The PDK used here is ASAP7 with modified .lib files: the timing, capacitance and power values were changed, while the .lef, .gds and wire RC files are unchanged. All results below are for the modified .lib, and differ from what the original PDK gives.

==> src/rtl/button_debounce_multi.sv <==
// N-channel push-button conditioner. Each channel synchronises its raw input,
// debounces it with a saturating counter and derives press/release pulses,
// a press-toggled state, and long-press detection with optional auto-repeat.
// Channels share nothing but the clock and reset.
module button_debounce_multi #(
    parameter int N_CH         = 4,
    parameter bit ACTIVE_LOW   = 1'b1,
    parameter int SYNC_STAGES  = 2,
    parameter int DEBOUNCE_CYC = 1000000,
    parameter int LONG_CYC     = 50000000,
    parameter int REPEAT_CYC   = 10000000
) (
    input  logic            clk,
    input  logic            rst,
    input  logic [N_CH-1:0] button,
    output logic [N_CH-1:0] level,
    output logic [N_CH-1:0] press_pulse,
    output logic [N_CH-1:0] rel_pulse,
    output logic [N_CH-1:0] toggle,
    output logic [N_CH-1:0] long_pulse,
    output logic [N_CH-1:0] long_held,
    output logic [N_CH-1:0] rpt_pulse
);

    localparam int DW = $clog2(DEBOUNCE_CYC);
    localparam int HW = $clog2(LONG_CYC + 1);
    // A zero repeat period still needs a legal (1-bit) counter that stays idle.
    localparam int RW = (REPEAT_CYC > 0) ? $clog2(REPEAT_CYC + 1) : 1;

    localparam logic [DW-1:0] DEB_MAX  = DW'(DEBOUNCE_CYC - 1);
    localparam logic [HW-1:0] HOLD_MAX = HW'(LONG_CYC);
    localparam logic [RW-1:0] RPT_MAX  = RW'(REPEAT_CYC);
    localparam bit            RPT_EN   = (REPEAT_CYC != 0);

    typedef enum logic [1:0] {
        IDLE = 2'd0,
        HOLD = 2'd1,
        LONG = 2'd2
    } hold_state_t;

    genvar gi;
    generate
        for (gi = 0; gi < N_CH; gi++) begin : g_ch
            logic                   btn_norm;
            logic [SYNC_STAGES-1:0] sync_reg;
            logic                   sync_in;
            logic [DW-1:0]          deb_cnt_reg;
            logic [DW-1:0]          deb_cnt_next;
            logic                   level_reg;
            logic                   level_next;
            logic                   press_ev;
            logic                   rel_ev;
            logic                   press_reg;
            logic                   rel_reg;
            logic                   toggle_reg;
            hold_state_t            state_reg;
            logic [HW-1:0]          hold_cnt_reg;
            logic [RW-1:0]          rpt_cnt_reg;
            logic                   long_reg;
            logic                   held_reg;
            logic                   rpt_reg;

            // Normalise so that 1 always means pressed.
            assign btn_norm = ACTIVE_LOW ? ~button[gi] : button[gi];
            assign sync_in  = sync_reg[SYNC_STAGES-1];

            // Synchroniser chain; resets to released so reset exit is quiet.
            always_ff @(posedge clk) begin
                if (rst) begin
                    sync_reg <= '0;
                end else begin
                    sync_reg <= {sync_reg[SYNC_STAGES-2:0], btn_norm};
                end
            end

            // Debounce decision: any return to the current level restarts the count.
            always_comb begin
                level_next   = level_reg;
                deb_cnt_next = deb_cnt_reg;
                if (sync_in == level_reg) begin
                    deb_cnt_next = '0;
                end else if (deb_cnt_reg == DEB_MAX) begin
                    level_next   = ~level_reg;
                    deb_cnt_next = '0;
                end else begin
                    deb_cnt_next = deb_cnt_reg + DW'(1);
                end
            end

            // Edge events are taken from the level change itself so they line up with it.
            assign press_ev = level_next & ~level_reg;
            assign rel_ev   = ~level_next & level_reg;

            // Debounced level, press/release pulses and press-toggled state.
            always_ff @(posedge clk) begin
                if (rst) begin
                    deb_cnt_reg <= '0;
                    level_reg   <= 1'b0;
                    press_reg   <= 1'b0;
                    rel_reg     <= 1'b0;
                    toggle_reg  <= 1'b0;
                end else begin
                    deb_cnt_reg <= deb_cnt_next;
                    level_reg   <= level_next;
                    press_reg   <= press_ev;
                    rel_reg     <= rel_ev;
                    if (press_ev) begin
                        toggle_reg <= ~toggle_reg;
                    end
                end
            end

            // Hold tracker: long-press detection, then periodic repeat until release.
            always_ff @(posedge clk) begin
                if (rst) begin
                    state_reg    <= IDLE;
                    hold_cnt_reg <= '0;
                    rpt_cnt_reg  <= '0;
                    long_reg     <= 1'b0;
                    held_reg     <= 1'b0;
                    rpt_reg      <= 1'b0;
                end else begin
                    long_reg <= 1'b0;
                    rpt_reg  <= 1'b0;
                    case (state_reg)
                        IDLE: begin
                            if (press_ev) begin
                                state_reg    <= HOLD;
                                hold_cnt_reg <= HW'(1);
                            end
                        end
                        HOLD: begin
                            // Release takes priority over a long press maturing on the same edge.
                            if (rel_ev) begin
                                state_reg    <= IDLE;
                                hold_cnt_reg <= '0;
                            end else if (hold_cnt_reg == HOLD_MAX) begin
                                state_reg    <= LONG;
                                hold_cnt_reg <= '0;
                                long_reg     <= 1'b1;
                                held_reg     <= 1'b1;
                                rpt_cnt_reg  <= RW'(1);
                            end else begin
                                hold_cnt_reg <= hold_cnt_reg + HW'(1);
                            end
                        end
                        LONG: begin
                            if (rel_ev) begin
                                state_reg   <= IDLE;
                                held_reg    <= 1'b0;
                                rpt_cnt_reg <= '0;
                            end else if (RPT_EN) begin
                                if (rpt_cnt_reg == RPT_MAX) begin
                                    rpt_reg     <= 1'b1;
                                    rpt_cnt_reg <= RW'(1);
                                end else begin
                                    rpt_cnt_reg <= rpt_cnt_reg + RW'(1);
                                end
                            end
                        end
                        default: begin
                            state_reg    <= IDLE;
                            hold_cnt_reg <= '0;
                            rpt_cnt_reg  <= '0;
                            held_reg     <= 1'b0;
                        end
                    endcase
                end
            end

            assign level[gi]       = level_reg;
            assign press_pulse[gi] = press_reg;
            assign rel_pulse[gi]   = rel_reg;
            assign toggle[gi]      = toggle_reg;
            assign long_pulse[gi]  = long_reg;
            assign long_held[gi]   = held_reg;
            assign rpt_pulse[gi]   = rpt_reg;
        end
    endgenerate

endmodule

==> config.mk <==
export PLATFORM = asap7
export DESIGN_NAME = button_debounce_multi
export DESIGN_NICKNAME = d
export VERILOG_FILES = /design/src/rtl/button_debounce_multi.sv
export SDC_FILE = /design/constraint.sdc
export NUM_CORES = 1
export LEC_CHECK = 0
export BC_NLDM_LIB_FILES = /design/modified/asap7sc7p5t_AO_RVT_FF_nldm_211120.lib /design/modified/asap7sc7p5t_INVBUF_RVT_FF_nldm_220122.lib /design/modified/asap7sc7p5t_OA_RVT_FF_nldm_211120.lib /design/modified/asap7sc7p5t_SIMPLE_RVT_FF_nldm_211120.lib /design/modified/asap7sc7p5t_SEQ_RVT_FF_nldm_220123.lib
export BUFFER_PORTS_ARGS = -buffer_cell BUFx3_ASAP7_75t_R
export CAP_MARGIN = 30
export CORE_UTILIZATION = 50
export CORNER = BC
export DETAILED_ROUTE_END_ITERATION = 6
export MAX_ROUTING_LAYER = M5
export PLACE_DENSITY_LB_ADDON = 0.25
export SLEW_MARGIN = 15
export SYNTH_ARGS = -nofsm -noshare
export SYNTH_HDL_FRONTEND = slang
export SYNTH_SLANG_ARGS = --single-unit
==> constraint.sdc <==
# times in ps, capacitances in fF
create_clock -name clk -period 840 [get_ports clk]
set_input_delay 168 -clock clk [delete_from_list [all_inputs] [get_ports clk]]
set_output_delay 168 -clock clk [all_outputs]
set_load 1 [all_outputs]
==> asap7_excerpts/config.mk <==
# Some lines of asap7/config.mk
# The design's config.mk overrides what is set with ?=.
export DONT_USE_CELLS          = *x1p*_ASAP7* *xp*_ASAP7*
export DONT_USE_CELLS          += SDF* ICG*
export MIN_ROUTING_LAYER       ?= M2
export MIN_CLK_ROUTING_LAYER   ?= M4
export MAX_ROUTING_LAYER       ?= M7
==> asap7_excerpts/tech.lef <==
# Some lines of asap7/lef/asap7_tech_1x_201209.lef
LAYER M1
  TYPE ROUTING ;
  DIRECTION VERTICAL ;
  PITCH 0.036 ;
  WIDTH 0.018 ;
END M1
LAYER M2
  TYPE ROUTING ;
  DIRECTION HORIZONTAL ;
  WIDTH 0.018 ;
  PITCH 0.045 0.036 ;
END M2
LAYER M3
  TYPE ROUTING ;
  DIRECTION VERTICAL ;
  PITCH 0.036 ;
  WIDTH 0.018 ;
END M3
LAYER M4
  TYPE ROUTING ;
  DIRECTION HORIZONTAL ;
  PITCH 0.048 ;
  WIDTH 0.024 ;
END M4
LAYER M5
  TYPE ROUTING ;
  DIRECTION VERTICAL ;
  PITCH 0.048 ;
  WIDTH 0.024 ;
END M5
LAYER M6
  TYPE ROUTING ;
  DIRECTION HORIZONTAL ;
  PITCH 0.064 ;
  WIDTH 0.032 ;
END M6
LAYER M7
  TYPE ROUTING ;
  DIRECTION VERTICAL ;
  PITCH 0.064 ;
  WIDTH 0.032 ;
  TYPE ROUTING ;
  DIRECTION VERTICAL ;
END M7
# Some lines of asap7/lef/asap7sc7p5t_28_R_1x_220121a.lef
SITE asap7sc7p5t
  CLASS CORE ;
  SIZE 0.054 BY 0.270 ;
END asap7sc7p5t
==> asap7_excerpts/setRC.tcl <==
# Some lines of asap7/setRC.tcl
# Resistance in kohm and capacitance in fF, per um of wire. Final timing uses extracted values instead.
set_layer_rc -layer M2 -resistance 4.62311E-02 -capacitance 1.84542E-01
set_layer_rc -layer M3 -resistance 3.63251E-02 -capacitance 1.53955E-01
set_layer_rc -layer M4 -resistance 2.03083E-02 -capacitance 1.89434E-01
set_layer_rc -layer M5 -resistance 1.93005E-02 -capacitance 1.71593E-01
set_layer_rc -layer M6 -resistance 1.18619E-02 -capacitance 1.76146E-01
set_layer_rc -layer M7 -resistance 1.25311E-02 -capacitance 1.47030E-01
set_wire_rc -signal -resistance 3.23151E-02 -capacitance 1.73323E-01
set_wire_rc -clock -resistance 5.13971E-02 -capacitance 1.44549E-01
==> asap7_excerpts/modified/cells.lib <==
/* Modified .lib (not the original ASAP7 values) */
/* An excerpt, not the whole library; the values are the modified ones that the flow read. It holds,
   for a selection of cell families, the type with the most total area after synthesis of the first
   run. Some cells of the worst setup path after layout of the first run are included. Delay tables
   are given for some arcs of that path, cut to the rows and columns near its slews and loads. Of an
   arc's conditions, only those that set its delay on the path are kept. The other tables are
   samples, cut to their first index points. Units and nominal conditions, the same in each file,
   are given once. Other cells, attributes and tables are omitted. */
/* /design/modified/asap7sc7p5t_AO_RVT_FF_nldm_211120.lib (modified) */
library (asap7sc7p5t_AO_RVT_FF_nldm_211120) {
  delay_model : table_lookup;
  capacitive_load_unit (1,ff);
  leakage_power_unit : "1pW";
  time_unit : "1ps";
  voltage_unit : "1V";
  nom_voltage : 0.77;
  lu_table_template (delay_template_7x7_x1) {
    variable_1 : input_net_transition;
    variable_2 : total_output_net_capacitance;
  }
  cell (AO21x1_ASAP7_75t_R) {
    area : 0.08748;
    leakage_power () {
      value : 45.1083;
    }
    pin (Y) {
      direction : output;
      function : "(A1 * A2) + (B)";
    }
    pin (A1) {
      direction : input;
      capacitance : 0.496006;
      rise_capacitance : 0.496006;
      fall_capacitance : 0.489278;
    }
    pin (A2) {
      direction : input;
      capacitance : 0.507338;
      rise_capacitance : 0.507338;
      fall_capacitance : 0.507201;
    }
    pin (B) {
      direction : input;
      capacitance : 0.50757;
      rise_capacitance : 0.501454;
      fall_capacitance : 0.50757;
    }
  }
  cell (AO22x1_ASAP7_75t_R) {
    area : 0.13122;
    pin (Y) {
      direction : output;
      function : "(A1 * A2) + (B1 * B2)";
      timing () {
        related_pin : "A1";
        timing_sense : positive_unate;
        timing_type : combinational;
        when : "(A2 * !B1 * B2)";
        cell_rise (delay_template_7x7_x1) {
          index_1 ("40, 80, 160");
          index_2 ("11.52, 23.04, 46.08");
          values ( \
            "78.0442, 123.69, 214.834", \
            "84.5463, 130.414, 221.49", \
            "92.9194, 138.595, 229.854" \
          );
        }
      }
    }
    pin (A1) {
      direction : input;
      capacitance : 0.332097;
      rise_capacitance : 0.332097;
      fall_capacitance : 0.33191;
    }
    pin (A2) {
      direction : input;
      capacitance : 0.360874;
      rise_capacitance : 0.356444;
      fall_capacitance : 0.360874;
    }
    pin (B1) {
      direction : input;
      capacitance : 0.351589;
      rise_capacitance : 0.351589;
      fall_capacitance : 0.347435;
    }
    pin (B2) {
      direction : input;
      capacitance : 0.372903;
      rise_capacitance : 0.372903;
      fall_capacitance : 0.372442;
    }
  }
  cell (AOI21x1_ASAP7_75t_R) {
    area : 0.11664;
    pin (Y) {
      direction : output;
      function : "(!A1 * !B) + (!A2 * !B)";
      timing () {
        related_pin : "B";
        timing_sense : negative_unate;
        timing_type : combinational;
        when : "(A1 * !A2)";
        cell_rise (delay_template_7x7_x1) {
          index_1 ("40, 80, 160");
          index_2 ("0.36, 0.72, 1.44");
          values ( \
            "19.543, 22.1254, 26.9096", \
            "25.3453, 28.7338, 34.7714", \
            "33.7781, 38.2012, 45.8433" \
          );
        }
      }
    }
    pin (A1) {
      direction : input;
      capacitance : 0.991832;
      rise_capacitance : 0.978624;
      fall_capacitance : 0.991832;
    }
    pin (A2) {
      direction : input;
      capacitance : 0.871816;
      rise_capacitance : 0.871072;
      fall_capacitance : 0.871816;
    }
    pin (B) {
      direction : input;
      capacitance : 0.993296;
      rise_capacitance : 0.993296;
      fall_capacitance : 0.991304;
    }
  }
}
/* /design/modified/asap7sc7p5t_INVBUF_RVT_FF_nldm_220122.lib (modified) */
library (asap7sc7p5t_INVBUF_RVT_FF_nldm_211120) {
  lu_table_template (delay_template_7x7_x1) {
    variable_1 : input_net_transition;
    variable_2 : total_output_net_capacitance;
  }
  cell (BUFx2_ASAP7_75t_R) {
    area : 0.0729;
    leakage_power () {
      value : 35.6612;
    }
    pin (Y) {
      direction : output;
      function : "A";
    }
    pin (A) {
      direction : input;
      capacitance : 0.450093;
      rise_capacitance : 0.450093;
      fall_capacitance : 0.449831;
    }
  }
  cell (BUFx3_ASAP7_75t_R) {
    area : 0.08748;
    pin (Y) {
      direction : output;
      function : "A";
      timing () {
        related_pin : "A";
        timing_sense : positive_unate;
        timing_type : combinational;
        cell_rise (delay_template_7x7_x1) {
          index_1 ("80, 160");
          index_2 ("5.76, 11.52, 23.04, 46.08");
          values ( \
            "36.3748, 43.1496, 56.1317, 81.8619", \
            "44.1711, 50.9301, 63.8245, 89.6632" \
          );
        }
        cell_fall (delay_template_7x7_x1) {
          index_1 ("5, 10");
          index_2 ("11.52, 23.04, 46.08, 92.16");
          values ( \
            "26.8377, 38.2738, 60.8237, 105.805", \
            "28.8666, 40.3199, 62.88, 107.855" \
          );
        }
      }
    }
    pin (A) {
      direction : input;
      capacitance : 0.54094;
      rise_capacitance : 0.540825;
      fall_capacitance : 0.54094;
    }
  }
  cell (INVx1_ASAP7_75t_R) {
    area : 0.04374;
    leakage_power () {
      value : 15.6558;
    }
    pin (Y) {
      direction : output;
      function : "!A";
      timing () {
        related_pin : "A";
        timing_sense : negative_unate;
        timing_type : combinational;
        cell_rise (delay_template_7x7_x1) {
          index_1 ("20, 40, 80");
          index_2 ("11.52, 23.04");
          values ( \
            "42.5829, 75.6285", \
            "50.4688, 83.6465", \
            "65.6629, 98.9577" \
          );
        }
      }
    }
    pin (A) {
      direction : input;
      capacitance : 0.64953;
      rise_capacitance : 0.649494;
      fall_capacitance : 0.64953;
    }
  }
}
/* /design/modified/asap7sc7p5t_OA_RVT_FF_nldm_211120.lib (modified) */
library (asap7sc7p5t_OA_RVT_FF_nldm_211120) {
  lu_table_template (delay_template_7x7_x1) {
    variable_1 : input_net_transition;
    variable_2 : total_output_net_capacitance;
  }
  cell (OAI21x1_ASAP7_75t_R) {
    area : 0.11664;
    leakage_power () {
      value : 39.3771;
    }
    pin (Y) {
      direction : output;
      function : "(!A1 * !A2) + (!B)";
      timing () {
        related_pin : "B";
        timing_sense : negative_unate;
        timing_type : combinational;
        when : "(!A1 * A2)";
        cell_fall (delay_template_7x7_x1) {
          index_1 ("160, 320");
          index_2 ("0.72, 1.44");
          values ( \
            "26.8979, 33.298", \
            "33.6993, 41.7815" \
          );
        }
      }
    }
    pin (A1) {
      direction : input;
      capacitance : 1.01615;
      rise_capacitance : 1.01615;
      fall_capacitance : 1.00443;
    }
    pin (A2) {
      direction : input;
      capacitance : 0.884714;
      rise_capacitance : 0.88364;
      fall_capacitance : 0.884714;
    }
    pin (B) {
      direction : input;
      capacitance : 1.13069;
      rise_capacitance : 1.13018;
      fall_capacitance : 1.13069;
    }
  }
}
/* /design/modified/asap7sc7p5t_SIMPLE_RVT_FF_nldm_211120.lib (modified) */
library (asap7sc7p5t_SIMPLE_RVT_FF_nldm_250407) {
  lu_table_template (delay_template_7x7) {
    variable_1 : input_net_transition;
    variable_2 : total_output_net_capacitance;
  }
  power_lut_template (power_template_7x7) {
    variable_1 : input_transition_time;
    variable_2 : total_output_net_capacitance;
  }
  cell (AND3x1_ASAP7_75t_R) {
    area : 0.08748;
    cell_leakage_power : 45.1376;
    leakage_power () {
      value : 45.1376;
    }
    pin (Y) {
      direction : output;
      function : "(A * B * C)";
      timing () {
        related_pin : "A";
        timing_sense : positive_unate;
        timing_type : combinational;
        cell_rise (delay_template_7x7) {
          index_1 ("5, 10");
          index_2 ("0.72, 1.44, 2.88");
          values ( \
            "19.4016, 22.5549, 27.9393", \
            "20.9484, 24.0841, 29.4601" \
          );
        }
      }
      internal_power () {
        related_pin : "C";
        rise_power (power_template_7x7) {
          index_1 ("5, 10");
          index_2 ("0.72, 1.44");
          values ( \
            "0.239003, 0.245493", \
            "0.231955, 0.238376" \
          );
        }
      }
    }
    pin (A) {
      direction : input;
      capacitance : 0.470392;
      rise_capacitance : 0.469744;
      fall_capacitance : 0.470392;
    }
    pin (B) {
      direction : input;
      capacitance : 0.440962;
      rise_capacitance : 0.440962;
      fall_capacitance : 0.432919;
    }
    pin (C) {
      direction : input;
      capacitance : 0.4647;
      rise_capacitance : 0.4647;
      fall_capacitance : 0.456104;
    }
  }
  cell (NAND2x1_ASAP7_75t_R) {
    area : 0.08748;
    cell_leakage_power : 42.3532;
    leakage_power () {
      value : 42.3532;
    }
    pin (Y) {
      direction : output;
      function : "(!A) + (!B)";
      timing () {
        related_pin : "A";
        timing_sense : negative_unate;
        timing_type : combinational;
        cell_rise (delay_template_7x7) {
          index_1 ("5, 10");
          index_2 ("0.72, 1.44");
          values ( \
            "9.07328, 11.4159", \
            "10.991, 13.3476" \
          );
        }
      }
    }
    pin (A) {
      direction : input;
      capacitance : 0.733706;
      rise_capacitance : 0.733706;
      fall_capacitance : 0.710811;
    }
    pin (B) {
      direction : input;
      capacitance : 0.734774;
      rise_capacitance : 0.733679;
      fall_capacitance : 0.734774;
    }
  }
  cell (NOR2x1_ASAP7_75t_R) {
    area : 0.08748;
    cell_leakage_power : 37.157;
    leakage_power () {
      value : 37.157;
    }
    pin (Y) {
      direction : output;
      function : "(!A * !B)";
      timing () {
        related_pin : "A";
        timing_sense : negative_unate;
        timing_type : combinational;
        cell_rise (delay_template_7x7) {
          index_1 ("5, 10");
          index_2 ("0.72, 1.44, 2.88");
          values ( \
            "7.20765, 9.21438, 13.1393", \
            "8.5023, 10.5731, 14.5176" \
          );
        }
      }
    }
    pin (A) {
      direction : input;
      capacitance : 0.762608;
      rise_capacitance : 0.736925;
      fall_capacitance : 0.762608;
    }
    pin (B) {
      direction : input;
      capacitance : 0.772933;
      rise_capacitance : 0.772933;
      fall_capacitance : 0.771561;
    }
  }
  cell (OR3x1_ASAP7_75t_R) {
    area : 0.08748;
    cell_leakage_power : 50.9647;
    leakage_power () {
      value : 50.9647;
    }
    pin (Y) {
      direction : output;
      function : "(A) + (B) + (C)";
      timing () {
        related_pin : "A";
        timing_sense : positive_unate;
        timing_type : combinational;
        cell_rise (delay_template_7x7) {
          index_1 ("5, 10, 20");
          index_2 ("0.72, 1.44");
          values ( \
            "10.4848, 12.6694", \
            "11.9618, 14.1492", \
            "13.9793, 16.1981" \
          );
        }
      }
      internal_power () {
        related_pin : "C";
        rise_power (power_template_7x7) {
          index_1 ("5, 10");
          index_2 ("0.72, 1.44");
          values ( \
            "0.196402, 0.202829", \
            "0.191513, 0.196624" \
          );
        }
      }
    }
    pin (A) {
      direction : input;
      capacitance : 0.437976;
      rise_capacitance : 0.437976;
      fall_capacitance : 0.437153;
    }
    pin (B) {
      direction : input;
      capacitance : 0.410835;
      rise_capacitance : 0.402978;
      fall_capacitance : 0.410835;
    }
    pin (C) {
      direction : input;
      capacitance : 0.433;
      rise_capacitance : 0.424219;
      fall_capacitance : 0.433;
    }
  }
  cell (XOR2x2_ASAP7_75t_R) {
    area : 0.16038;
    cell_leakage_power : 111.981;
    leakage_power () {
      value : 111.981;
    }
    pin (Y) {
      direction : output;
      function : "(A * !B) + (!A * B)";
      timing () {
        related_pin : "A";
        timing_sense : non_unate;
        timing_type : combinational;
        cell_rise (delay_template_7x7) {
          index_1 ("5, 10, 20");
          index_2 ("1.44, 2.88");
          values ( \
            "25.1139, 27.9245", \
            "26.7091, 29.5243", \
            "29.4835, 32.3011" \
          );
        }
      }
    }
    pin (A) {
      direction : input;
      capacitance : 0.836494;
      rise_capacitance : 0.771724;
      fall_capacitance : 0.836494;
    }
    pin (B) {
      direction : input;
      capacitance : 0.908662;
      rise_capacitance : 0.908662;
      fall_capacitance : 0.903168;
    }
  }
}
/* /design/modified/asap7sc7p5t_SEQ_RVT_FF_nldm_220123.lib (modified) */
library (asap7sc7p5t_SEQ_RVT_FF_nldm_220123) {
  lu_table_template (delay_template_7x7) {
    variable_1 : input_net_transition;
    variable_2 : total_output_net_capacitance;
  }
  power_lut_template (passive_power_template_7x1) {
    variable_1 : input_transition_time;
  }
  cell (DFFHQNx1_ASAP7_75t_R) {
    area : 0.2916;
    leakage_power () {
      value : 90.4188;
    }
    pin (QN) {
      direction : output;
      function : "IQN";
      timing () {
        related_pin : "CLK";
        timing_sense : non_unate;
        timing_type : rising_edge;
        cell_rise (delay_template_7x7) {
          index_1 ("5, 10");
          index_2 ("0.72, 1.44, 2.88");
          values ( \
            "44.2189, 48.5829, 55.7181", \
            "46.2794, 50.5913, 57.7346" \
          );
        }
      }
    }
    pin (CLK) {
      direction : input;
      capacitance : 0.365407;
      rise_capacitance : 0.362214;
      fall_capacitance : 0.365407;
      internal_power () {
        when : "(!D * !QN)";
        fall_power (passive_power_template_7x1) {
          index_1 ("5, 10, 20");
          values ( \
            "0.532855, 0.528554, 0.524725" \
          );
        }
      }
    }
    pin (D) {
      direction : input;
      capacitance : 0.434945;
      rise_capacitance : 0.434945;
      fall_capacitance : 0.433479;
    }
    ff (IQN,IQNN) {
      clocked_on : "CLK";
      next_state : "!D";
    }
  }
}
(results with the modified .lib)
# The excerpt's cells in the synthesized netlist of the first run
[synth_cells_by_type] cell="DFFHQNx1" n=324 area_um2=94.478
[synth_cells_by_type] cell="AND3x1" n=198 area_um2=17.321
[synth_cells_by_type] cell="OR3x1" n=143 area_um2=12.510
[synth_cells_by_type] cell="OAI21x1" n=101 area_um2=11.781
[synth_cells_by_type] cell="NAND2x1" n=127 area_um2=11.110
[synth_cells_by_type] cell="BUFx2" n=111 area_um2=8.092
[synth_cells_by_type] cell="INVx1" n=141 area_um2=6.167
[synth_cells_by_type] cell="XOR2x2" n=36 area_um2=5.774
[synth_cells_by_type] cell="NOR2x1" n=47 area_um2=4.112
[synth_cells_by_type] cell="AO21x1" n=33 area_um2=2.887
[synth_cells_by_type] cell="AOI21x1" n=24 area_um2=2.799
[synth_cells_by_type] cell="BUFx3" n=10 area_um2=0.875
[synth_cells_by_type] cell="AO22x1" n=1 area_um2=0.131
[synth_cells_by_type] cell="types not in the excerpt (20)" n=445 area_um2=49.382
[synth_cells_by_type] cell="all cells" n=1741 area_um2=227.419

# Slew, load and delay along the final worst setup path of the first run
# Extracted parasitics: loads include the wires, and delays are computed at the effective capacitance, not at the whole load.
[layout_path_start] kind="input port to flip-flop" port_arrival_ps=168.0
[layout_arcs] cell="BUFx3" pins="A->Y" edge_in_out="fall->fall" input_wire_delay_ps=0.0 input_transition_ps=0.2 load_fF=29.52 cell_delay_ps=34.1
[layout_arcs] cell="INVx1" pins="A->Y" edge_in_out="fall->rise" input_wire_delay_ps=7.0 input_transition_ps=77.3 load_fF=14.85 cell_delay_ps=72.7
[layout_arcs] cell="BUFx3" pins="A->Y" edge_in_out="rise->rise" input_wire_delay_ps=0.3 input_transition_ps=113.2 load_fF=16.51 cell_delay_ps=49.4
[layout_arcs] cell="AO22x1" pins="A1->Y" edge_in_out="rise->rise" input_wire_delay_ps=2.6 input_transition_ps=51.3 load_fF=17.13 cell_delay_ps=98.0
[layout_arcs] cell="OAI21x1" pins="B->Y" edge_in_out="rise->fall" input_wire_delay_ps=8.8 input_transition_ps=170.6 load_fF=1.10 cell_delay_ps=30.8
[layout_arcs] cell="AOI21x1" pins="B->Y" edge_in_out="fall->rise" input_wire_delay_ps=0.1 input_transition_ps=42.8 load_fF=0.63 cell_delay_ps=21.9
[layout_capture] t_arrival_ps=493.9 required_ps=901.3 path_slack_ps=407.3

(results with the modified .lib)
==> impl_metrics.xml, run 1 <==
<?xml version="1.0" encoding="UTF-8"?>
<metrics>
  <group name="synthesis">
    <metric name="synth_largest_area_cell" unit="">DFFHQNx1_ASAP7_75t_R</metric>
    <metric name="synth_async_sr_flop_share" unit="%">0</metric>
    <metric name="yosys-top-cells-area" unit="">DFFHQNx1_ASAP7_75t_R (42%), AND3x1_ASAP7_75t_R (7.6%), OR3x1_ASAP7_75t_R (5.5%), OAI21x1_ASAP7_75t_R (5.2%), NAND2x1_ASAP7_75t_R (4.9%)</metric>
    <metric name="dominant_combinational_cell_family_by_area_after_synthesis" unit="">simple AND/OR/NAND/NOR gates</metric>
    <metric name="post_synth_inst_count" unit="">1741</metric>
    <metric name="synth-xor-area-share" unit="%">4.16</metric>
    <metric name="synth.most_common_cell" unit="">DFFHQNx1_ASAP7_75t_R</metric>
    <metric name="seq_area_frac_synth" unit="%">41.5</metric>
    <metric name="yosys.area_share.adder" unit="%">0</metric>
    <metric name="ys_types" unit="">33</metric>
    <metric name="synth_top_cell_area_share" unit="%">41.5</metric>
    <metric name="synth_compound_gate_area_share" unit="%">13.1</metric>
    <metric name="synth-simple-area-share" unit="%">34.3</metric>
    <metric name="synthesis.area" unit="um^2">227</metric>
    <metric name="yosysWarnings" unit="">1</metric>
    <metric name="synth-seq-cells" unit="">324</metric>
    <metric name="mappedNetlistNets" unit="">1747</metric>
    <metric name="post_synth.cell_area_avg" unit="um^2">0.131</metric>
    <metric name="synth_common_cells" unit="">DFFHQNx1_ASAP7_75t_R (324), AND3x1_ASAP7_75t_R (198), OR3x1_ASAP7_75t_R (143)</metric>
    <metric name="synth_flop_type" unit="">DFFHQNx1_ASAP7_75t_R</metric>
  </group>
  <group name="min_path">
    <metric name="holdCritPathClass" unit="">flop to flop</metric>
    <metric name="holdPathStages" unit="">1</metric>
  </group>
  <group name="die">
    <metric name="die_area" unit="um^2">544</metric>
    <metric name="placeableCoreArea" unit="um^2">448</metric>
    <metric name="effective_utilization_at_floorplan" unit="%">50.8</metric>
    <metric name="rows" unit="">78</metric>
    <metric name="top_level_ports" unit="">34</metric>
    <metric name="floorplan.die.width" unit="um">23.3</metric>
    <metric name="chipHeight" unit="um">23.3</metric>
  </group>
  <group name="clocking">
    <metric name="tritoncts.num_buffers" unit="">19</metric>
    <metric name="postCtsHoldBufs" unit="">0</metric>
    <metric name="cts_tree" unit="">built</metric>
    <metric name="cts_num_sinks" unit="">324</metric>
    <metric name="clk_pin_slew_worst_paths" unit="ps">14</metric>
    <metric name="cts-htree-levels" unit="">1</metric>
    <metric name="ctsResizeCount" unit="">0</metric>
    <metric name="post-cts-setup-buffer-count" unit="">0</metric>
    <metric name="worst_skew_pair.late_latency" unit="ps">82</metric>
    <metric name="cts.root.buffer_cell" unit="">BUFx8_ASAP7_75t_R</metric>
    <metric name="cts-root-to-sink-buffers" unit="">3</metric>
  </group>
  <group name="critical_path">
    <metric name="path_common_cell" unit="">BUFx3_ASAP7_75t_R</metric>
    <metric name="crit_chain" unit="">BUFx3 &gt; INVx1 &gt; BUFx3 &gt; AO22x1 &gt; OAI21x1 &gt; AOI21x1</metric>
    <metric name="rr_worst_depth" unit="">6</metric>
    <metric name="cpLargestDelayFamily" unit="">buffers and inverters</metric>
    <metric name="required" unit="ps">901</metric>
    <metric name="timing.critical_path.fanout_max" unit="">29</metric>
    <metric name="criticalPathCategory" unit="">input pin to flop</metric>
    <metric name="cp.depth" unit="">6</metric>
    <metric name="cp_slowest_cell" unit="">AO22x1_ASAP7_75t_R</metric>
    <metric name="nature_of_the_critical_path_startpoint" unit="">input pin</metric>
    <metric name="worstSetupEndpointType" unit="">flop</metric>
    <metric name="worstPathArrival" unit="ps">494</metric>
    <metric name="critical_path.max_stage_delay" unit="ps">98</metric>
    <metric name="path_buf_inv" unit="">3</metric>
  </group>
  <group name="timing">
    <metric name="finalCritPeriodShare" unit="%">51.5</metric>
    <metric name="worst-slew-pin-transition" unit="ps">187</metric>
    <metric name="worst_clock_skew" unit="ps">8.16</metric>
    <metric name="max_slew_margin" unit="%">41.6</metric>
    <metric name="final-max-slew-violation-count" unit="">0</metric>
    <metric name="rsz0062_at_grt" unit="">false</metric>
    <metric name="tns" unit="ps">0</metric>
    <metric name="post-route-min-period" unit="ps">433</metric>
    <metric name="setup-violations-final" unit="">0</metric>
    <metric name="achievable-frequency" unit="MHz">2310</metric>
    <metric name="report.final.hold_viol_count" unit="">0</metric>
  </group>
  <group name="pwr">
    <metric name="p_leak" unit="nW">86.8</metric>
    <metric name="power.density_cell_area" unit="mW/mm^2">3240</metric>
    <metric name="share_comb_of_total_power" unit="%">1.6</metric>
    <metric name="internal-power" unit="uW">589</metric>
    <metric name="power_frac_clock" unit="%">41.9</metric>
    <metric name="max_ir_drop_vdd" unit="uV">2430</metric>
    <metric name="power_switching_share" unit="%">21.9</metric>
    <metric name="power.net_switching" unit="uW">165</metric>
    <metric name="pwr-share-seq" unit="%">56.4</metric>
  </group>
  <group name="grt">
    <metric name="first_pass_grt_wire_length" unit="um">5970</metric>
    <metric name="first_global_vias" unit="">13395</metric>
    <metric name="grt_overflow" unit="">0</metric>
    <metric name="grt_start_max_net_pins" unit="">30</metric>
    <metric name="gr-usage-all-layers" unit="%">10.1</metric>
  </group>
  <group name="placement">
    <metric name="port_buffers" unit="">33</metric>
    <metric name="dp.final_hpwl" unit="um">2440</metric>
    <metric name="gpl_wtd_cong" unit="">0.568</metric>
    <metric name="placedInstanceArea" unit="um^2">226</metric>
  </group>
  <group name="outcome">
    <metric name="outcome" unit="">complete, no violations</metric>
  </group>
  <group name="finish">
    <metric name="largest_register_ffs" unit="">104</metric>
    <metric name="layout-drive-gt1-share" unit="%">20.5</metric>
    <metric name="antenna_cells" unit="">0</metric>
    <metric name="nNetsFinal" unit="">1679</metric>
    <metric name="area_growth" unit="%">2.36</metric>
    <metric name="design_area" unit="um^2">233</metric>
  </group>
  <group name="drt">
    <metric name="drt_pass1_iterations" unit="">4</metric>
    <metric name="postRouteAntennaNets" unit="">0</metric>
    <metric name="wirelength" unit="um">3490</metric>
    <metric name="detailroute.via_count" unit="">14154</metric>
    <metric name="remaining_drc_errors" unit="">0</metric>
    <metric name="wl_per_cell" unit="um">1.90</metric>
    <metric name="dr.first_iter.drc_count" unit="">408</metric>
    <metric name="via_per_inst" unit="">7.70</metric>
  </group>
  <group name="job">
    <metric name="max-cap-violations" unit="">0</metric>
  </group>
</metrics>
==> cell families after synthesis <==
group	count (synthesis)
buffers and inverters	265
and+or+nand+nor	844
DFF	324
AOI/OAI and AO/OA	249
xor gates and xnor gates	59
==> per-stage QoR <==
stage	utilization [%]	power (mW)	hold WS [ps]	std cells	setup WS, ps
2_1_floorplan	-	0.451	39.2	1741	474
3_3_place_gp	50.3	0.452	39.5	1807	330
3_5_place_dp	50.4	0.452	39.5	1808	328
4_1_cts	52.0	0.761	35.6	1838	410
5_1_grt	52.0	0.778	36.8	1838	393
6_report	52.0	0.754	33.4	1838	407
==> worst register-to-register path, stage by stage (launching register included) <==
cell and delay [ps]:
DFFHQNx1_ASAP7_75t_R 70, AND4x1_ASAP7_75t_R 33, AND5x1_ASAP7_75t_R 38, NAND3x1_ASAP7_75t_R 9, OR5x1_ASAP7_75t_R 51, AO32x1_ASAP7_75t_R 107, OA211x2_ASAP7_75t_R 90
==> cell type report <==
cell class	count	area [um^2]
clock inverter	3	0.175
fill	2279	215
multi-input combinational	1152	117
timing repair buffer	35	3.12
tap	156	4.55
clock buffer	27	6.93
sequential	324	94.5
inverter	141	6.17
==> metal layers <==
| metal | global-route usage (%) | routed length, um |
|---|---|---|
| M7 | - | 0 |
| M6 | - | 0 |
| M5 | 1.34 | 78 |
| M4 | 1.22 | 160 |
| M3 | 16.0 | 1700 |
| M2 | 19.3 | 1550 |
==> power groups by stage <==
stage | clock network, mW | logic [mW] | registers [mW]
finish | 0.316 | 0.0124 | 0.426
global route | 0.339 | 0.0134 | 0.425
CTS | 0.323 | 0.0125 | 0.426
detailed placement | 0 | 0.0125 | 0.440
global placement | 0 | 0.0122 | 0.440
floorplan | 0 | 0.0112 | 0.440
==> final timing paths <==
kind                            from                  endpoint  slack, ps
max                              rst  g_ch[0].hold_cnt_reg[10]        407
min              g_ch[0].sync_reg[0]       g_ch[0].sync_reg[1]         33
max reg2reg  g_ch[3].hold_cnt_reg[0]   g_ch[3].rpt_cnt_reg[14]        439
min reg2reg      g_ch[0].sync_reg[0]       g_ch[0].sync_reg[1]         33
==> cell usage in the layout (no fill, tap or decap), types with 36 or more instances in the layout <==
master | netlist | layout
DFFHQNx1_ASAP7_75t_R | 324 | 324
AND3x1_ASAP7_75t_R | 198 | 198
OR3x1_ASAP7_75t_R | 143 | 143
INVx1_ASAP7_75t_R | 141 | 141
NAND2x1_ASAP7_75t_R | 127 | 127
OAI21x1_ASAP7_75t_R | 101 | 101
AND2x2_ASAP7_75t_R | 83 | 83
OR2x2_ASAP7_75t_R | 61 | 61
OR4x1_ASAP7_75t_R | 58 | 58
AND4x1_ASAP7_75t_R | 56 | 56
NOR2x1_ASAP7_75t_R | 47 | 47
OR5x1_ASAP7_75t_R | 37 | 37
XOR2x2_ASAP7_75t_R | 36 | 36
(Power assumes the default switching activity.)
==> run 2: changes to the inputs <==
Settings changed: ABC_AREA set to 1.
Clock period 840 ps to 442 ps, I/O delays scaled along.
(results with the modified .lib)
==> run 2 against run 1 <==
Compared with the run above: wire length grew 42%; via count grew 36%; largest power group unchanged; register-to-register slack lost 290 ps; highest routed layer unchanged; global-route usage shrank 0.12 points; critical path type is now flop to flop; worst hold slack lost 25 ps; clock-buffer cell count grew 2; synthesized cell count grew 60%.
==> impl_metrics.xml, run 2 <==
<?xml version="1.0" encoding="UTF-8"?>
<metrics>
  <group name="grt">
    <metric name="gr-usage-all-layers" unit="%">10.0</metric>
    <metric name="grt_overflow" unit="">0</metric>
    <metric name="grt_start_max_net_pins" unit="">52</metric>
    <metric name="first_global_vias" unit="">19062</metric>
    <metric name="first_pass_grt_wire_length" unit="um">8570</metric>
  </group>
  <group name="finish">
    <metric name="final-instance-count-excl-fill" unit="">2959</metric>
    <metric name="layout-drive-gt1-share" unit="%">16.6</metric>
    <metric name="mostFrequentLayoutCells" unit="">NOR2x1_ASAP7_75t_R (987), DFFHQNx1_ASAP7_75t_R (324), INVx1_ASAP7_75t_R (291), NAND2x1_ASAP7_75t_R (214), NOR3x1_ASAP7_75t_R (155)</metric>
    <metric name="largest_register_ffs" unit="">104</metric>
    <metric name="layout_commonest_cell" unit="">NOR2x1_ASAP7_75t_R</metric>
    <metric name="nNetsFinal" unit="">2712</metric>
    <metric name="final_core_utilization" unit="%">51.7</metric>
    <metric name="antenna_cells" unit="">0</metric>
    <metric name="area_growth" unit="%">1.96</metric>
    <metric name="count_of_filler_cells_inserted_in_the_layout" unit="">3433</metric>
    <metric name="design_area" unit="um^2">344</metric>
  </group>
  <group name="pwr">
    <metric name="power.density_cell_area" unit="mW/mm^2">4840</metric>
    <metric name="p_total" unit="mW">1.66</metric>
    <metric name="p_leak" unit="nW">132</metric>
    <metric name="max_ir_drop_vdd" unit="uV">3030</metric>
  </group>
  <group name="critical_path">
    <metric name="nature_of_the_critical_path_startpoint" unit="">flop</metric>
    <metric name="criticalPathCategory" unit="">flop to flop</metric>
    <metric name="critical_path.max_stage_delay" unit="ps">63</metric>
    <metric name="crit_start" unit="">g_ch[3].deb_cnt_reg[6]</metric>
    <metric name="path_buf_inv" unit="">1</metric>
    <metric name="cpLargestDelayFamily" unit="">simple AND/OR/NAND/NOR gates</metric>
    <metric name="rr_worst_depth" unit="">11</metric>
    <metric name="crit_chain" unit="">INVx1 &gt; NOR2x1 &gt; NAND2x1 &gt; NOR2x1 &gt; NAND2x2 &gt; NOR3x2 &gt; NOR2x2 &gt; OAI21x1 &gt; NOR2x1 &gt; NOR2x2 &gt; NOR2x2</metric>
    <metric name="worstPathArrival" unit="ps">363</metric>
    <metric name="timing.critical_path.fanout_max" unit="">20</metric>
    <metric name="cp.depth" unit="">11</metric>
    <metric name="required" unit="ps">511</metric>
    <metric name="regToRegStartpoint" unit="">g_ch[3].deb_cnt_reg[6]</metric>
    <metric name="worstSetupEndpointType" unit="">flop</metric>
    <metric name="cp_slowest_cell" unit="">DFFHQNx1_ASAP7_75t_R</metric>
  </group>
  <group name="timing">
    <metric name="achievable-frequency" unit="MHz">3410</metric>
    <metric name="finalCritPeriodShare" unit="%">66.4</metric>
    <metric name="finalWorstSetupSlack" unit="ps">148</metric>
    <metric name="post-route-min-period" unit="ps">294</metric>
    <metric name="rsz0062_at_grt" unit="">false</metric>
    <metric name="worst-slew-pin-transition" unit="ps">167</metric>
    <metric name="final-max-slew-violation-count" unit="">0</metric>
    <metric name="worst_clock_skew" unit="ps">8.35</metric>
    <metric name="worst_hold_margin" unit="ps">8.41</metric>
    <metric name="max_slew_margin" unit="%">47.9</metric>
    <metric name="setup-violations-final" unit="">0</metric>
    <metric name="tns" unit="ps">0</metric>
    <metric name="report.final.hold_viol_count" unit="">0</metric>
  </group>
  <group name="die">
    <metric name="die_area" unit="um^2">782</metric>
    <metric name="placeableCoreArea" unit="um^2">665</metric>
    <metric name="rows" unit="">95</metric>
    <metric name="floorplan.die.width" unit="um">28.0</metric>
    <metric name="chipHeight" unit="um">28.0</metric>
    <metric name="top_level_ports" unit="">34</metric>
    <metric name="effective_utilization_at_floorplan" unit="%">50.7</metric>
  </group>
  <group name="clocking">
    <metric name="cts-htree-levels" unit="">1</metric>
    <metric name="cts.root.buffer_cell" unit="">BUFx8_ASAP7_75t_R</metric>
    <metric name="cts_tree" unit="">built</metric>
    <metric name="tritoncts.num_buffers" unit="">21</metric>
    <metric name="cts_num_sinks" unit="">324</metric>
    <metric name="worst_skew_pair.late_latency" unit="ps">86</metric>
    <metric name="clk_pin_slew_worst_paths" unit="ps">13</metric>
    <metric name="cts-root-to-sink-buffers" unit="">3</metric>
  </group>
  <group name="synthesis">
    <metric name="ys_types" unit="">35</metric>
    <metric name="post_synth_inst_count" unit="">2777</metric>
    <metric name="yosysWarnings" unit="">1</metric>
    <metric name="post_synth.cell_area_avg" unit="um^2">0.121</metric>
    <metric name="seq_area_frac_synth" unit="%">28.0</metric>
    <metric name="yosys-top-cells-area" unit="">DFFHQNx1_ASAP7_75t_R (28%), NOR2x1_ASAP7_75t_R (26%), NOR3x1_ASAP7_75t_R (7.4%), XOR2x2_ASAP7_75t_R (6.9%), NAND2x1_ASAP7_75t_R (5.6%)</metric>
    <metric name="synth_largest_area_cell" unit="">DFFHQNx1_ASAP7_75t_R</metric>
    <metric name="synth_common_cells" unit="">NOR2x1_ASAP7_75t_R (987), DFFHQNx1_ASAP7_75t_R (324), INVx1_ASAP7_75t_R (291)</metric>
    <metric name="synth.most_common_cell" unit="">NOR2x1_ASAP7_75t_R</metric>
    <metric name="synth_flop_type" unit="">DFFHQNx1_ASAP7_75t_R</metric>
    <metric name="synth_top_cell_area_share" unit="%">28.0</metric>
    <metric name="synth_async_sr_flop_share" unit="%">0</metric>
    <metric name="mappedNetlistNets" unit="">2783</metric>
    <metric name="synth-seq-cells" unit="">324</metric>
    <metric name="synthesis.area" unit="um^2">337</metric>
  </group>
  <group name="min_path">
    <metric name="holdPathStages" unit="">2</metric>
    <metric name="holdCritPathClass" unit="">input pin to flop</metric>
    <metric name="hold_path_startpoint" unit="">button[3]</metric>
  </group>
  <group name="placement">
    <metric name="gpl_wtd_cong" unit="">0.596</metric>
    <metric name="placedInstanceArea" unit="um^2">335</metric>
    <metric name="port_buffers" unit="">33</metric>
    <metric name="numPlacedInstances" unit="">2918</metric>
    <metric name="preCtsSetupSlack" unit="ps">105</metric>
    <metric name="dp.final_hpwl" unit="um">3580</metric>
  </group>
  <group name="drt">
    <metric name="drt_pass1_iterations" unit="">3</metric>
    <metric name="via_per_inst" unit="">6.51</metric>
    <metric name="wl_per_cell" unit="um">1.68</metric>
    <metric name="m3_length" unit="um">2520</metric>
    <metric name="m2_length" unit="um">2220</metric>
    <metric name="route.m4.wl" unit="um">164</metric>
    <metric name="remaining_drc_errors" unit="">0</metric>
    <metric name="wirelength" unit="um">4980</metric>
    <metric name="detailroute.via_count" unit="">19272</metric>
    <metric name="postRouteAntennaNets" unit="">0</metric>
    <metric name="dr.first_iter.drc_count" unit="">261</metric>
  </group>
  <group name="outcome">
    <metric name="outcome" unit="">complete, no violations</metric>
  </group>
  <group name="job">
    <metric name="max-cap-violations" unit="">0</metric>
  </group>
</metrics>
## run 2: kinds of logic after synthesis
kind of cell / after synthesis / share of synthesized area [%]
AO/OA/AOI/OAI: 57 / 1.92
XOR/XNOR: 177 / 8.42
buffers and inverters: 437 / 7.69
flip-flops: 324 / 28.0
AND/OR/NAND/NOR: 1782 / 53.9
## run 2: worst paths after layout
check                                  to  slack (ps)
setup / recovery  g_ch[3].rpt_cnt_reg[17]         148
setup reg to reg  g_ch[3].rpt_cnt_reg[17]         148
hold reg to reg       g_ch[1].sync_reg[1]          41
hold / removal        g_ch[3].sync_reg[0]           8
## run 2: worst reg2reg max path, stage by stage, from the launching register on
cell	delay, ps
DFFHQNx1_ASAP7_75t_R	63
INVx1_ASAP7_75t_R	17
NOR2x1_ASAP7_75t_R	12
NAND2x1_ASAP7_75t_R	10
NOR2x1_ASAP7_75t_R	12
NAND2x2_ASAP7_75t_R	16
NOR3x2_ASAP7_75t_R	16
NOR2x2_ASAP7_75t_R	15
OAI21x1_ASAP7_75t_R	63
NOR2x1_ASAP7_75t_R	32
NOR2x2_ASAP7_75t_R	14
NOR2x2_ASAP7_75t_R	8
## run 2: layout make-up
class	instances	area [um^2]	area share, %
tap	238	6.94	2.02
inverter	299	13.2	3.85
timing repair buffer	44	3.92	1.14
clock inverter	9	0.904	0.263
sequential	324	94.5	27.5
multi-input combinational	2016	217	63.0
clock buffer	29	7.55	2.20
## run 2: per-layer routing
layer | GRT usage (%) | part of all wire [%]
M6 | - | 0
M3 | 16.5 | 51
M4 | 1.07 | 3.3
M7 | - | 0
M2 | 18.6 | 45
M5 | 0.935 | 1.5
## run 2: timing repair
item                                   CTS  global route
hold buffers                             1             2
endpoints found under the hold margin    1             2
gates resized for setup                  0             0
setup buffers                            0             0
## run 2: power breakdown
part / switching (mW) / leakage, nW / internal (mW)
clock: 0.335 / 3.27 / 0.341
combinational: 0.133 / 96.7 / 0.0300
sequential: 0.00766 / 32.1 / 0.816
total: 0.475 / 132 / 1.19
==> run 3: changes to the inputs <==
Clock period 442 ps to 290 ps, I/O delays scaled along.
(results with the modified .lib)
==> run 3 against run 2 <==
Compared with the run above: clock-buffer cell count rose by 2; power grew 52%; wire length is 1.9% higher; first-iteration DRC count grew 6.1%; utilization rose by 0.49 points; die area stayed put; highest routed layer unchanged.
==> impl_metrics.xml, run 3 (same netlist as run 2, synthesis figures left out) <==
<?xml version="1.0" encoding="UTF-8"?>
<metrics>
  <group name="timing">
    <metric name="setup-violations-final" unit="">0</metric>
    <metric name="final-max-slew-violation-count" unit="">0</metric>
    <metric name="max_slew_margin" unit="%">47.7</metric>
    <metric name="achievable-frequency" unit="MHz">3690</metric>
    <metric name="rsz0062_at_grt" unit="">false</metric>
    <metric name="worst_hold_margin" unit="ps">7.79</metric>
    <metric name="finalCritPeriodShare" unit="%">93.5</metric>
    <metric name="tns" unit="ps">0</metric>
    <metric name="report.final.hold_viol_count" unit="">0</metric>
    <metric name="worst_clock_skew" unit="ps">9.18</metric>
    <metric name="worst-slew-pin-transition" unit="ps">167</metric>
    <metric name="post-route-min-period" unit="ps">271</metric>
  </group>
  <group name="clocking">
    <metric name="clk_pin_slew_worst_paths" unit="ps">14</metric>
    <metric name="tritoncts.num_buffers" unit="">21</metric>
    <metric name="post-cts-setup-buffer-count" unit="">0</metric>
    <metric name="cts-root-to-sink-buffers" unit="">3</metric>
    <metric name="postCtsHoldBufs" unit="">10</metric>
    <metric name="cts.root.buffer_cell" unit="">BUFx8_ASAP7_75t_R</metric>
    <metric name="ctsResizeCount" unit="">0</metric>
    <metric name="cts_tree" unit="">built</metric>
    <metric name="cts-htree-levels" unit="">1</metric>
    <metric name="cts_num_sinks" unit="">324</metric>
    <metric name="worst_skew_pair.late_latency" unit="ps">85</metric>
  </group>
  <group name="critical_path">
    <metric name="crit_chain" unit="">INVx1 &gt; NOR2x1 &gt; NAND3x1 &gt; NOR2x1 &gt; NAND2x1 &gt; NOR3x1 &gt; NOR2x1 &gt; NOR2x2 &gt; NOR2x1 &gt; NOR2x1 &gt; NOR2x1</metric>
    <metric name="crit_start" unit="">g_ch[1].deb_cnt_reg[8]</metric>
    <metric name="worstSetupEndpointType" unit="">flop</metric>
    <metric name="criticalPathCategory" unit="">flop to flop</metric>
    <metric name="regToRegStartpoint" unit="">g_ch[1].deb_cnt_reg[8]</metric>
    <metric name="path_common_cell" unit="">NOR2x1_ASAP7_75t_R</metric>
    <metric name="cp_slowest_cell" unit="">DFFHQNx1_ASAP7_75t_R</metric>
    <metric name="required" unit="ps">353</metric>
    <metric name="worstPathArrival" unit="ps">335</metric>
    <metric name="nature_of_the_critical_path_startpoint" unit="">flop</metric>
    <metric name="timing.critical_path.fanout_max" unit="">26</metric>
    <metric name="critical_path.max_stage_delay" unit="ps">60</metric>
  </group>
  <group name="pwr">
    <metric name="power_frac_clock" unit="%">40.6</metric>
    <metric name="internal-power" unit="mW">1.84</metric>
    <metric name="max_ir_drop_vdd" unit="uV">4320</metric>
    <metric name="power.density_cell_area" unit="mW/mm^2">7300</metric>
    <metric name="share_comb_of_total_power" unit="%">9.8</metric>
    <metric name="power_switching_share" unit="%">27.6</metric>
    <metric name="p_leak" unit="nW">134</metric>
    <metric name="pwr-share-seq" unit="%">49.6</metric>
    <metric name="power.net_switching" unit="uW">698</metric>
  </group>
  <group name="drt">
    <metric name="drt_pass1_iterations" unit="">4</metric>
    <metric name="wirelength" unit="um">5070</metric>
    <metric name="wl_per_cell" unit="um">1.69</metric>
    <metric name="postRouteAntennaNets" unit="">0</metric>
    <metric name="dr.first_iter.drc_count" unit="">277</metric>
    <metric name="detailroute.via_count" unit="">19563</metric>
    <metric name="remaining_drc_errors" unit="">0</metric>
    <metric name="via_per_inst" unit="">6.54</metric>
  </group>
  <group name="job">
    <metric name="max-cap-violations" unit="">0</metric>
  </group>
  <group name="outcome">
    <metric name="outcome" unit="">complete, no violations</metric>
  </group>
  <group name="die">
    <metric name="top_level_ports" unit="">34</metric>
    <metric name="chipHeight" unit="um">28.0</metric>
    <metric name="placeableCoreArea" unit="um^2">665</metric>
    <metric name="effective_utilization_at_floorplan" unit="%">50.7</metric>
    <metric name="die_area" unit="um^2">782</metric>
    <metric name="rows" unit="">95</metric>
    <metric name="floorplan.die.width" unit="um">28.0</metric>
  </group>
  <group name="placement">
    <metric name="port_buffers" unit="">33</metric>
    <metric name="gpl_wtd_cong" unit="">0.600</metric>
    <metric name="placedInstanceArea" unit="um^2">338</metric>
    <metric name="dp.final_hpwl" unit="um">3670</metric>
  </group>
  <group name="grt">
    <metric name="first_pass_grt_wire_length" unit="um">8670</metric>
    <metric name="grt_overflow" unit="">0</metric>
    <metric name="grt_start_max_net_pins" unit="">58</metric>
    <metric name="first_global_vias" unit="">19486</metric>
    <metric name="gr-usage-all-layers" unit="%">10.2</metric>
  </group>
  <group name="finish">
    <metric name="nNetsFinal" unit="">2752</metric>
    <metric name="mostFrequentLayoutCells" unit="">NOR2x1_ASAP7_75t_R (987), DFFHQNx1_ASAP7_75t_R (324), INVx1_ASAP7_75t_R (291), NAND2x1_ASAP7_75t_R (214), NOR3x1_ASAP7_75t_R (155)</metric>
    <metric name="design_area" unit="um^2">347</metric>
    <metric name="area_growth" unit="%">2.93</metric>
    <metric name="layout-drive-gt1-share" unit="%">17.6</metric>
    <metric name="antenna_cells" unit="">0</metric>
    <metric name="layout_commonest_cell" unit="">NOR2x1_ASAP7_75t_R</metric>
    <metric name="largest_register_ffs" unit="">104</metric>
  </group>
  <group name="min_path">
    <metric name="holdCritPathClass" unit="">input pin to flop</metric>
    <metric name="hold_path_startpoint" unit="">button[0]</metric>
  </group>
</metrics>
run 3: worst paths after layout:
kind / endpoint / slack [ps] / depth (start not counted)
worst max-delay path: g_ch[1].hold_cnt_reg[14] / 19 / 11
worst min register to register: g_ch[3].sync_reg[1] / 39 / 1
worst min-delay path: g_ch[0].sync_reg[0] / 8 / 4
worst max register to register: g_ch[1].hold_cnt_reg[14] / 19 / 11
run 3: worst max-delay path: cells and delay by family (launching register included):
family	cells	cell delay, ps
flip-flops	1	60
AND/OR/NAND/NOR	10	164
buffers and inverters	1	17
run 3: power by group through the flow:
stage,combinational [mW],sequential [mW],clock (mW)
floorplan,0.245,1.30,0
global placement,0.249,1.30,0
detailed placement,0.251,1.30,0
CTS,0.254,1.26,1.06
global route,0.269,1.26,1.10
finish,0.249,1.26,1.03
run 3: routing by layer:
layer / part of all wire, % / GRT usage (%) / vias to the layer above / wire (um)
M1: - / - / 8429 / -
M4: 3.5 / 1.08 / 43 / 177
M6: 0 / - / 0 / 0
M7: 0 / - / - / 0
M5: 1.5 / 0.905 / 0 / 74
M2: 44 / 18.7 / 10740 / 2260
M3: 51 / 16.9 / 351 / 2560
run 3: final cells by class:
type / instances / area (um^2)
clock buffers: 31 / 8.08
repair buffers: 84 / 7.49
fillers: 3415 / 318
multi-input cells: 2016 / 217
inverters: 299 / 13.2
well taps: 238 / 6.94
clock inverters: 1 / 0.0583
flip-flops and latches: 324 / 94.5
run 3: per-stage QoR:
stage                     worst slack [ps]  instances  power [mW]  util (%)
after floorplan                       43.8       2777        1.54         -
after global placement                23.0       2951        1.55      50.8
after detailed placement              21.1       2951        1.55      50.8
after CTS                             20.8       2993        2.57      52.2
after global routing                  2.49       2993        2.62      52.2
final                                 18.9       2993        2.53      52.2
